$ cat src/rtl/voltmeter_spi_pkg.sv
// Shared definitions for the voltmeter SPI link: FSM states, frame size and the
// bit layout of the status word returned by the slave.
package voltmeter_spi_pkg;

    typedef enum logic [2:0] {
        StIdle,
        StSetup,
        StXfer,
        StHold,
        StGap
    } spi_state_e;

    localparam int unsigned FRAME_BITS   = 32;
    localparam int unsigned HALF_PERIODS = 2 * FRAME_BITS;

    localparam int unsigned STAT_COUNT_LSB    = 0;
    localparam int unsigned STAT_COUNT_MSB    = 15;
    localparam int unsigned STAT_COMP         = 16;
    localparam int unsigned STAT_SAT_HI       = 17;
    localparam int unsigned STAT_SAT_LO       = 18;
    localparam int unsigned STAT_REF_OK       = 19;
    localparam int unsigned STAT_AFE_SEL_LSB  = 20;
    localparam int unsigned STAT_AFE_SEL_MSB  = 21;
    localparam int unsigned STAT_RANGE_LSB    = 22;
    localparam int unsigned STAT_RANGE_MSB    = 24;
    localparam int unsigned STAT_AFE_RESET    = 25;
    localparam int unsigned STAT_REF_SIGN     = 26;
    localparam int unsigned STAT_RANGE_ERROR  = 27;
    localparam int unsigned STAT_DONE         = 28;
    localparam int unsigned STAT_COUNTER_DONE = 29;
    localparam int unsigned STAT_COUNTER_EN   = 30;
    localparam int unsigned STAT_OVERRIDE     = 31;

    function automatic logic [15:0] stat_count(input logic [FRAME_BITS-1:0] word);
        return word[STAT_COUNT_MSB:STAT_COUNT_LSB];
    endfunction

    function automatic logic [1:0] stat_afe_sel(input logic [FRAME_BITS-1:0] word);
        return word[STAT_AFE_SEL_MSB:STAT_AFE_SEL_LSB];
    endfunction

    function automatic logic [2:0] stat_range_sel(input logic [FRAME_BITS-1:0] word);
        return word[STAT_RANGE_MSB:STAT_RANGE_LSB];
    endfunction

    function automatic logic stat_bit(input logic [FRAME_BITS-1:0] word,
                                      input int unsigned          pos);
        return word[pos];
    endfunction

endpackage

$ cat src/rtl/spi_sclk_div.sv
// SCLK generator: half-period tick while enabled, SCLK toggling only while
// toggle_en_i is high, and single-cycle strobes on the cycle SCLK rises/falls.
module spi_sclk_div #(
    parameter int unsigned CLK_DIV = 4
) (
    input  logic clk_i,
    input  logic rst_i,
    input  logic en_i,
    input  logic toggle_en_i,
    output logic tick_o,
    output logic rise_o,
    output logic fall_o,
    output logic sclk_o
);

    localparam int unsigned          CntW   = $clog2(CLK_DIV);
    localparam logic [CntW-1:0]      CntMax = CntW'(CLK_DIV - 1);

    logic [CntW-1:0] cnt_q, cnt_d;
    logic            sclk_q, sclk_d;
    logic            tick;

    always_comb begin
        tick   = en_i && (cnt_q == CntMax);
        cnt_d  = cnt_q;
        sclk_d = sclk_q;
        if (!en_i) begin
            cnt_d  = '0;
            sclk_d = 1'b0;
        end else if (tick) begin
            cnt_d = '0;
            if (toggle_en_i) begin
                sclk_d = ~sclk_q;
            end
        end else begin
            cnt_d = cnt_q + 1'b1;
        end
    end

    always_ff @(posedge clk_i) begin
        if (rst_i) begin
            cnt_q  <= '0;
            sclk_q <= 1'b0;
        end else begin
            cnt_q  <= cnt_d;
            sclk_q <= sclk_d;
        end
    end

    assign tick_o = tick;
    assign rise_o = tick && toggle_en_i && !sclk_q;
    assign fall_o = tick && toggle_en_i && sclk_q;
    assign sclk_o = sclk_q;

endmodule

$ cat src/rtl/spi_master.sv
// SPI mode-0 master for 32-bit frames, started by start_i or by a synchronised
// slave interrupt edge when auto_en_i is set.
module spi_master
    import voltmeter_spi_pkg::*;
#(
    parameter int unsigned CLK_DIV = 4,
    parameter int unsigned CS_GAP  = 2
) (
    input  logic                  clk_i,
    input  logic                  rst_i,
    input  logic                  start_i,
    input  logic [FRAME_BITS-1:0] tx_data_i,
    input  logic                  auto_en_i,
    input  logic                  irq_i,
    output logic                  busy_o,
    output logic                  rx_dv_o,
    output logic [FRAME_BITS-1:0] rx_data_o,
    output logic                  spi_sclk_o,
    output logic                  spi_cs_o,
    output logic                  spi_mosi_o,
    input  logic                  spi_miso_i
);

    localparam int unsigned        HpW     = $clog2(HALF_PERIODS);
    localparam logic [HpW-1:0]     HpLast  = HpW'(HALF_PERIODS - 1);
    localparam int unsigned        GapW    = (CS_GAP > 1) ? $clog2(CS_GAP) : 1;
    localparam logic [GapW-1:0]    GapLast = GapW'(CS_GAP - 1);

    if (CLK_DIV < 2) begin : g_bad_div
        $error("spi_master: CLK_DIV must be at least 2");
    end
    if (CS_GAP < 1) begin : g_bad_gap
        $error("spi_master: CS_GAP must be at least 1");
    end

    spi_state_e            state_q, state_d;
    logic [FRAME_BITS-2:0] tx_sr_q, tx_sr_d;
    logic [FRAME_BITS-1:0] rx_sr_q, rx_sr_d;
    logic [HpW-1:0]        hp_cnt_q, hp_cnt_d;
    logic [GapW-1:0]       gap_cnt_q, gap_cnt_d;
    logic                  irq_sync1_q, irq_sync2_q, irq_prev_q;
    logic                  irq_pend_q, irq_pend_d;
    logic                  busy_q, busy_d;
    logic                  cs_q, cs_d;
    logic                  mosi_q, mosi_d;
    logic                  rx_dv_q, rx_dv_d;
    logic [FRAME_BITS-1:0] rx_data_q, rx_data_d;

    logic                  div_en, div_toggle, tick, sclk_rise, sclk_fall;
    logic                  accept, irq_take, irq_edge;
    logic [FRAME_BITS-1:0] tx_word;

    spi_sclk_div #(
        .CLK_DIV(CLK_DIV)
    ) u_sclk_div (
        .clk_i      (clk_i),
        .rst_i      (rst_i),
        .en_i       (div_en),
        .toggle_en_i(div_toggle),
        .tick_o     (tick),
        .rise_o     (sclk_rise),
        .fall_o     (sclk_fall),
        .sclk_o     (spi_sclk_o)
    );

    assign div_en     = (state_q == StSetup) || (state_q == StXfer) || (state_q == StHold);
    assign div_toggle = (state_q == StXfer);

    // start_i has priority; an irq request stays pending until it can be served.
    assign accept   = (state_q == StIdle) && (start_i || irq_pend_q);
    assign irq_take = (state_q == StIdle) && !start_i && irq_pend_q;
    assign irq_edge = irq_sync2_q && !irq_prev_q;
    assign tx_word  = start_i ? tx_data_i : '0;

    always_comb begin
        state_d   = state_q;
        tx_sr_d   = tx_sr_q;
        rx_sr_d   = rx_sr_q;
        hp_cnt_d  = hp_cnt_q;
        gap_cnt_d = gap_cnt_q;
        mosi_d    = mosi_q;
        rx_dv_d   = 1'b0;
        rx_data_d = rx_data_q;

        unique case (state_q)
            StIdle: begin
                if (accept) begin
                    state_d  = StSetup;
                    tx_sr_d  = tx_word[FRAME_BITS-2:0];
                    mosi_d   = tx_word[FRAME_BITS-1];
                    hp_cnt_d = '0;
                end
            end
            StSetup: begin
                if (tick) begin
                    state_d = StXfer;
                end
            end
            StXfer: begin
                if (sclk_rise) begin
                    rx_sr_d = {rx_sr_q[FRAME_BITS-2:0], spi_miso_i};
                end
                // The final falling edge ends the frame, so MOSI keeps bit 0.
                if (sclk_fall && (hp_cnt_q != HpLast)) begin
                    mosi_d  = tx_sr_q[FRAME_BITS-2];
                    tx_sr_d = {tx_sr_q[FRAME_BITS-3:0], 1'b0};
                end
                if (tick) begin
                    hp_cnt_d = hp_cnt_q + 1'b1;
                    if (hp_cnt_q == HpLast) begin
                        state_d = StHold;
                    end
                end
            end
            StHold: begin
                if (tick) begin
                    state_d   = StGap;
                    mosi_d    = 1'b0;
                    rx_dv_d   = 1'b1;
                    rx_data_d = rx_sr_q;
                    gap_cnt_d = '0;
                end
            end
            StGap: begin
                if (gap_cnt_q == GapLast) begin
                    state_d = StIdle;
                end else begin
                    gap_cnt_d = gap_cnt_q + 1'b1;
                end
            end
            default: begin
                state_d = StIdle;
            end
        endcase
    end

    always_comb begin
        irq_pend_d = irq_pend_q;
        if (irq_take) begin
            irq_pend_d = 1'b0;
        end
        if (irq_edge) begin
            irq_pend_d = 1'b1;
        end
        if (!auto_en_i) begin
            irq_pend_d = 1'b0;
        end
    end

    always_comb begin
        busy_d = (state_d != StIdle);
        cs_d   = !((state_d == StSetup) || (state_d == StXfer) || (state_d == StHold));
    end

    always_ff @(posedge clk_i) begin
        if (rst_i) begin
            state_q     <= StIdle;
            tx_sr_q     <= '0;
            rx_sr_q     <= '0;
            hp_cnt_q    <= '0;
            gap_cnt_q   <= '0;
            irq_sync1_q <= 1'b0;
            irq_sync2_q <= 1'b0;
            irq_prev_q  <= 1'b0;
            irq_pend_q  <= 1'b0;
            busy_q      <= 1'b0;
            cs_q        <= 1'b1;
            mosi_q      <= 1'b0;
            rx_dv_q     <= 1'b0;
            rx_data_q   <= '0;
        end else begin
            state_q     <= state_d;
            tx_sr_q     <= tx_sr_d;
            rx_sr_q     <= rx_sr_d;
            hp_cnt_q    <= hp_cnt_d;
            gap_cnt_q   <= gap_cnt_d;
            irq_sync1_q <= irq_i;
            irq_sync2_q <= irq_sync1_q;
            irq_prev_q  <= irq_sync2_q;
            irq_pend_q  <= irq_pend_d;
            busy_q      <= busy_d;
            cs_q        <= cs_d;
            mosi_q      <= mosi_d;
            rx_dv_q     <= rx_dv_d;
            rx_data_q   <= rx_data_d;
        end
    end

    assign busy_o     = busy_q;
    assign rx_dv_o    = rx_dv_q;
    assign rx_data_o  = rx_data_q;
    assign spi_cs_o   = cs_q;
    assign spi_mosi_o = mosi_q;

endmodule

$ cat config.mk
export PLATFORM = ihp-sg13g2
export DESIGN_NAME = spi_master
export DESIGN_NICKNAME = d
export VERILOG_FILES = /design/src/rtl/voltmeter_spi_pkg.sv /design/src/rtl/spi_sclk_div.sv /design/src/rtl/spi_master.sv
export SDC_FILE = /design/constraint.sdc
export NUM_CORES = 1
export LEC_CHECK = 0
export BUFFER_PORTS_ARGS = -buffer_cell sg13g2_buf_2
export CAP_MARGIN = 20
export CORE_MARGIN = 20
export CORE_UTILIZATION = 45
export CTS_CLUSTER_SIZE = 6
export DETAILED_ROUTE_END_ITERATION = 6
export GPL_ROUTABILITY_DRIVEN = 1
export PLACE_DENSITY = 0.69
export SLEW_MARGIN = 20
export SYNTH_ARGS = -nofsm -noshare
export SYNTH_HDL_FRONTEND = slang
export SYNTH_SLANG_ARGS = --single-unit
$ cat constraint.sdc
create_clock -name clk_i -period 2.27 [get_ports clk_i]
set_input_delay 0.3405 -clock clk_i [delete_from_list [all_inputs] [get_ports clk_i]]
set_output_delay 0.3405 -clock clk_i [all_outputs]
set_load 0.01 [all_outputs]
==> results of run 1 <==
[power by group]
| group | switching [mW] | internal, mW |
|---|---|---|
| Combinational | 0.129 | 0.0851 |
| Clock | 0.821 | 2.10 |
| Sequential | 0.0204 | 2.84 |
| Total | 0.971 | 5.02 |
[cell usage after synthesis]
library cell,n,share of area
nand2_1,132,0.090
dfrbpq_1,116,0.53
nor2_1,45,0.031
a21oi_1,42,0.036
nand2_2,33,0.034
a21oi_2,32,0.044
nand3_1,32,0.027
and3_1,31,0.037
nor3_2,30,0.046
buf_1,20,0.014
buf_8,13,0.029
buf_4,11,0.015
o21ai_1,9,0.0077
inv_1,7,0.0036
nor2b_1,6,0.0051
nand2b_1,5,0.0043
buf_2,4,0.0034
nor2_2,4,0.0041
nor3_1,4,0.0034
and2_1,3,0.0026
xnor2_1,3,0.0041
a221oi_1,2,0.0027
nand2b_2,2,0.0027
nand3b_1,2,0.0024
nor2b_2,2,0.0024
or2_1,2,0.0017
or3_1,2,0.0024
or4_1,2,0.0027
xor2_1,2,0.0027
a21o_1,1,0.0012
a22oi_1,1,0.0010
nand4_1,1,0.0010
or2_2,1,0.0010
tiehi,1,0.00068
[per-stage QoR]
stage / std cells / util / area, µm² / hold WS [ns] / setup slack, ns
final: 864 / 0.5975 / 13490 / 0.1334 / 0.7458
after global routing: 864 / 0.5975 / 13490 / 0.1156 / 0.6263
after CTS: 864 / 0.5975 / 13490 / 0.1118 / 0.7557
after detailed placement: 803 / 0.5279 / 11920 / 0.2627 / 0.7707
after global placement: 803 / 0.5279 / 11920 / 0.2509 / 0.8214
after floorplan: 718 / - / 11460 / 0.2464 / 1.118
[worst reg2reg max path: stages (launching register included)]
cell and delay (ns):
dfrbpq_1 0.19, buf_1 0.16, nor2b_2 0.11, nand2_2 0.14, o21ai_1 0.24, buf_1 0.20
buf_1 0.18, and3_1 0.15, nor3_2 0.04
[state kept, by name (all words and copies together), names as in the netlist, 2 cells and up]
register          cells
rx_data_o            32
rx_sr_q              32
tx_sr_q              31
hp_cnt_q              6
state_q               3
u_sclk_div.cnt_q      2
[logic make-up after synthesis]
kind of cell / Yosys count
buf+inv: 55
other cells: 1
xor+xnor: 5
simple gates: 339
compound gates: 87
flops: 116
[final cells by class]
cell class | instances | area (µm²)
Inverter | 7 | 38.10
Fill cell | 1165 | 9087
Sequential cell | 116 | 5683
Multi-Input combinational cell | 431 | 4251
Tie cell | 116 | 841.9
Timing Repair Buffer | 133 | 1103
Clock inverter | 12 | 65.32
Clock buffer | 49 | 1504
[metal layers]
layer | track usage | wire (µm) | up-vias
Metal5 | 0 | 0 | -
Metal4 | 0.0008394 | 324 | 0
Metal3 | 0.1034 | 7650 | 67
Metal2 | 0.1820 | 10930 | 1992
Metal1 | - | - | 2489
[worst max path at each step]
stage,end,slack [ns]
2_1_floorplan,tx_sr_q[1]$_SDFFE_PP0P_,1.12
4_1_cts,tx_sr_q[30]$_SDFFE_PP0P_,0.76
3_5_place_dp,tx_sr_q[30]$_SDFFE_PP0P_,0.77
3_3_place_gp,rx_data_o[10]$_SDFFE_PP0P_,0.82
6_report,tx_sr_q[30]$_SDFFE_PP0P_,0.75
5_1_grt,tx_sr_q[30]$_SDFFE_PP0P_,0.63
==> flow_metrics.env, run 1 <==
export IMPL_clk_latency_ns=0.37
export IMPL_crit_chain="buf_1, nor2b_2, nand2_2, o21ai_1, buf_1, buf_1, and3_1, nor3_2"
export IMPL_row_count=39
export IMPL_die_x_um=193.7
export IMPL_yosysWarnings=1
export IMPL_firstDrtPassIters=5
export IMPL_fanout_violations=1
export IMPL_numCtsBuffers=49
export IMPL_grt_max_degree=17
export IMPL_avgRoutedWirePerCell_um=21.89
export IMPL_hp_class="primary input to flip-flop"
export IMPL_synth_mux_area_frac=0
export IMPL_max_vdd_ir_drop_mv=10.32
export IMPL_cp_data_arrival_time_ns=1.76
export IMPL_die_h_um=193.7
export IMPL_post_route_min_period_ns=1.524
export IMPL_ys_ff_latch=116
export IMPL_slew_viol_final=0
export IMPL_path_common_cell="buf_1"
export IMPL_min_delay_start="irq_i"
export IMPL_drc=0
export IMPL_n_antenna_cell=0
export IMPL_vias=4548
export IMPL_hold_path_endpoint="irq_sync1_q$_SDFF_PP0_"
export IMPL_hold_depth=2
export IMPL_cts_max_level=5
export IMPL_hold_buffers=0
export IMPL_path_clk_slew_ns=0.02
export IMPL_r2r_end="tx_sr_q[30]$_SDFFE_PP0P_"
export IMPL_report_final_setup_viol=0
export IMPL_grt_antenna_before_repair=0
export IMPL_final_common_cell="nand2_1"
export IMPL_cts_tree="built"
export IMPL_cts_max_path_buffers=3
export IMPL_skew_ns=0.01198
export IMPL_path_depth=8
export IMPL_slowest_stage="o21ai_1"
export IMPL_cpLargestDelayFamily="buffers and inverters"
export IMPL_syn_area_um2=10630
export IMPL_seq_area_frac_synth=0.5347
export IMPL_final_nets=892
export IMPL_cp_data_required_time_ns=2.51
export IMPL_most_common_layout_cells="132 x nand2_1, 116 x dfrbpq_1, 116 x tiehi"
export IMPL_violations="max-fanout violations"
export IMPL_ys_types=34
export IMPL_drive_gt1_frac=0.2650
export IMPL_reg2reg_depth=8
export IMPL_grt_overflow=0
export IMPL_finalPower_mw=5.994
export IMPL_status="finished with violations"
export IMPL_tap_cells=0
export IMPL_grt_total_usage=0.06936
export IMPL_min_period_over_period=0.6715
export IMPL_max_cap_violations=0
export IMPL_drt_iter0_markers=229
export IMPL_powerDensity_nw_per_um2=444.4
export IMPL_routed_wl_mm=18.91
export IMPL_postRouteAntennaNets=0
export IMPL_crit_start="state_q[0]$_SDFF_PP0_"
export IMPL_worstReg2RegStart="state_q[0]$_SDFF_PP0_"
export IMPL_start_util=0.4708
export IMPL_detailed_place_hpwl_mm=14.22
export IMPL_clock_fmax_ghz=0.6561
export IMPL_synth_compound_area_share=0.09219
export IMPL_worstMarginPinSlew_ns=0.2741
export IMPL_rsz0062_at_grt="no"
export IMPL_synth_comb_area_leader="simple AND/OR/NAND/NOR gates"
export IMPL_die_area_um2=37510
export IMPL_ctsResizeCount=0
export IMPL_synthSimpleGateAreaFrac=0.3010
export IMPL_port_buffers=74
export IMPL_synthCells=603
export IMPL_area_growth_pct=26.91
export IMPL_hold_viol=0
export IMPL_grt_pass1_wl_mm=30.33
export IMPL_reg2reg_slack_ns=0.75
export IMPL_max_stage_delay_ns=0.24
export IMPL_end_kind="flip-flop"
export IMPL_post_cts_setup_buffer_count=0
export IMPL_power_leakage_nw=654.6
export IMPL_grt_pass1_vias=4848
export IMPL_crit_buf_inv=3
export IMPL_place_congestion=0.4945
export IMPL_crit_fanout=8
export IMPL_design_core_area_um2=22570
export IMPL_critPathLaunchType="flip-flop"
export IMPL_setup_tns_ns=0
export IMPL_maxSlewHeadroom=0.8907
export IMPL_critPathKind="flip-flop to flip-flop"
export IMPL_drt_vias_per_instance=5.264
export IMPL_cts_root_buffer="buf_8"
export IMPL_yosys_area_share_xor_xnor=0.006829
export IMPL_clock_sinks=116
export IMPL_io_pins=75
export IMPL_synth_avg_cell_area_um2=17.62
Power figures use the tool's default switching activity.
==> run 2, diff against run 1 <==
--- a/config.mk
+++ b/config.mk
@@ -5,6 +5,7 @@
 export SDC_FILE = /design/constraint.sdc
 export NUM_CORES = 1
 export LEC_CHECK = 0
+export ABC_AREA = 1
 export BUFFER_PORTS_ARGS = -buffer_cell sg13g2_buf_2
 export CAP_MARGIN = 20
 export CORE_MARGIN = 20
==> constraint.sdc (replaced) <==
create_clock -name clk_i -period 1.5 [get_ports clk_i]
set_input_delay 0.225 -clock clk_i [delete_from_list [all_inputs] [get_ports clk_i]]
set_output_delay 0.225 -clock clk_i [all_outputs]
set_load 0.01 [all_outputs]
==> flow_metrics.env, run 2 <==
export IMPL_status="finished with violations"
export IMPL_violations="max-fanout violations"
export IMPL_n_antenna_cell=0
export IMPL_min_period_over_period=0.8957
export IMPL_cp_data_arrival_time_ns=1.58
export IMPL_maxSlewHeadroom=0.9184
export IMPL_fill_cells=1095
export IMPL_drive_gt1_frac=0.1916
export IMPL_numCtsBuffers=49
export IMPL_firstDrtPassIters=4
export IMPL_wl_metal3_mm=7.224
export IMPL_detailed_place_hpwl_mm=13.24
export IMPL_clk_latency_ns=0.37
export IMPL_post_cts_setup_buffer_count=0
export IMPL_cts_root_buffer="buf_8"
export IMPL_grt_pass1_wl_mm=28.66
export IMPL_finalPower_mw=9.105
export IMPL_postRouteAntennaNets=0
export IMPL_worstMarginPinSlew_ns=0.2047
export IMPL_hp_class="primary input to flip-flop"
export IMPL_powerDensity_nw_per_um2=697.9
export IMPL_ys_types=25
export IMPL_syn_area_um2=9899
export IMPL_io_pins=75
export IMPL_crit_fanout=8
export IMPL_report_final_setup_viol=0
export IMPL_grt_max_degree=17
export IMPL_start_util=0.4662
export IMPL_clock_sinks=116
export IMPL_synth_avg_cell_area_um2=16.44
export IMPL_ys_ff_latch=116
export IMPL_cts_tree="built"
export IMPL_final_nets=905
export IMPL_die_area_um2=35460
export IMPL_drt_iter0_markers=271
export IMPL_path_clk_slew_ns=0.02
export IMPL_synthTopCellsByCount="116 x dfrbpq_1, 77 x inv_1, 73 x a21oi_1"
export IMPL_place_congestion=0.5255
export IMPL_critPathKind="flip-flop to flip-flop"
export IMPL_skew_ns=0.005948
export IMPL_clock_fmax_ghz=0.7443
export IMPL_yosysWarnings=1
export IMPL_drc=0
export IMPL_top_layer="Metal4"
export IMPL_area_growth_pct=31.80
export IMPL_setup_tns_ns=0
export IMPL_cts_max_path_buffers=3
export IMPL_grt_total_usage=0.06901
export IMPL_die_x_um=188.3
export IMPL_hold_viol=0
export IMPL_fanout_violations=1
export IMPL_routed_wl_mm=17.73
export IMPL_row_count=38
export IMPL_synthFlopType="dfrbpq_1"
export IMPL_rsz0062_at_grt="no"
export IMPL_grt_antenna_before_repair=0
export IMPL_grt_pass1_vias=4782
export IMPL_seq_area_frac_synth=0.5741
export IMPL_port_buffers=74
export IMPL_synth_area_leaders="dfrbpq_1 57%, a21oi_1 6.7%, o21ai_1 6.0%, nand2_1 4.3%, inv_1 4.2%"
export IMPL_tap_cells=0
export IMPL_cts_max_level=5
export IMPL_route_metal4_wl_um=428
export IMPL_post_route_min_period_ns=1.344
export IMPL_drt_vias_per_instance=5.171
export IMPL_vias=4535
export IMPL_synth_top_area_frac=0.5741
export IMPL_synthCells=602
export IMPL_most_common_layout_cells="116 x dfrbpq_1, 116 x tiehi, 89 x inv_1"
export IMPL_wl_metal2_mm=10.07
export IMPL_grt_overflow=0
export IMPL_end_kind="flip-flop"
export IMPL_cp_data_required_time_ns=1.73
export IMPL_avgRoutedWirePerCell_um=20.21
export IMPL_die_h_um=188.3
export IMPL_critPathLaunchType="flip-flop"
export IMPL_slew_viol_final=0
export IMPL_power_leakage_nw=600.7
export IMPL_synthMostInstantiatedCell="dfrbpq_1"
export IMPL_max_vdd_ir_drop_mv=48.67
export IMPL_yosysTopAreaCell="dfrbpq_1"
export IMPL_max_cap_violations=0
export IMPL_design_core_area_um2=21240
-- run 2: cell types whose count changed after synthesis, moves of 30 or more --
cell / before / now
a21oi_2: 32 / 1
a21oi_1: 42 / 73
and3_1: 31 / 0
nor2_1: 45 / 15
inv_1: 7 / 77
a22oi_1: 1 / 32
nor2b_1: 6 / 37
o21ai_1: 9 / 66
nand2_1: 132 / 58
-- run 2: metrics by stage --
stage	std cells	area (µm²)	setup WS, ns	utilization	hold WS (ns)
final	877	13050	0.1564	0.6144	0.07757
after global routing	877	13050	0.01606	0.6144	0.06964
after CTS	877	13050	0.1230	0.6143	0.06341
after detailed placement	814	11440	0.1323	0.5389	0.2518
after global placement	814	11440	0.2195	0.5389	0.2481
after floorplan	717	10730	0.4385	-	0.2464
-- run 2: cell families (layout without fill, tap and decap cells) --
group,after synthesis,after routing,synth area share
AOI/OAI and AO/OA,172,172,0.1639
buffers and inverters,123,283,0.09349
DFF,116,116,0.5741
other,1,116,0.0007332
and+or+nand+nor,190,190,0.1677
-- run 2: routing by layer --
metal	GRT usage	up-vias
Metal1	-	2491
Metal2	0.1823	1965
Metal3	0.1023	79
Metal4	0.0006266	0
Metal5	0	-
-- run 2: final timing paths --
kind / slack [ns] / startpoint / end / cells after the start
worst max-delay path: 0.16 / state_q[2]$_SDFF_PP0_ / tx_sr_q[23]$_SDFFE_PP0P_ / 10
worst min-delay path: 0.08 / spi_miso_i / rx_sr_q[0]$_SDFFE_PP0P_ / 3
worst max register to register: 0.16 / state_q[2]$_SDFF_PP0_ / tx_sr_q[23]$_SDFFE_PP0P_ / 10
worst min register to register: 0.26 / irq_sync1_q$_SDFF_PP0_ / irq_sync2_q$_SDFF_PP0_ / 1
-- run 2: layout make-up --
type	count	area, µm²	share of cell area
Sequential cell	116	5683	0.4355
Inverter	80	455.4	0.03490
Clock buffer	49	1504	0.1153
Tie cell	116	841.9	0.06452
Timing Repair Buffer	142	1214	0.09303
Multi-Input combinational cell	362	3284	0.2517
Clock inverter	12	65.32	0.005006
-- run 2: critical path, cell delays in order, from the launching register on --
cell      delay [ns]
dfrbpq_1        0.22
inv_8           0.04
nand2_2         0.08
nor2_2          0.14
nand3_1         0.14
buf_2           0.14
buf_2           0.10
buf_1           0.15
nand3_1         0.07
nand2_1         0.05
nor2b_1         0.07
-- run 2: power by group --
group	total [mW]	internal [mW]	switching [mW]
logic	0.373	0.160	0.214
registers	4.33	4.30	0.0293
clock network	4.40	3.18	1.23
-- run 2: timing repair --
action / in CTS / in global routing
resized for setup: 0 / 1
endpoints found under the hold margin: 2 / 0
hold buffers: 2 / 0
endpoints found under the setup margin: 0 / 3
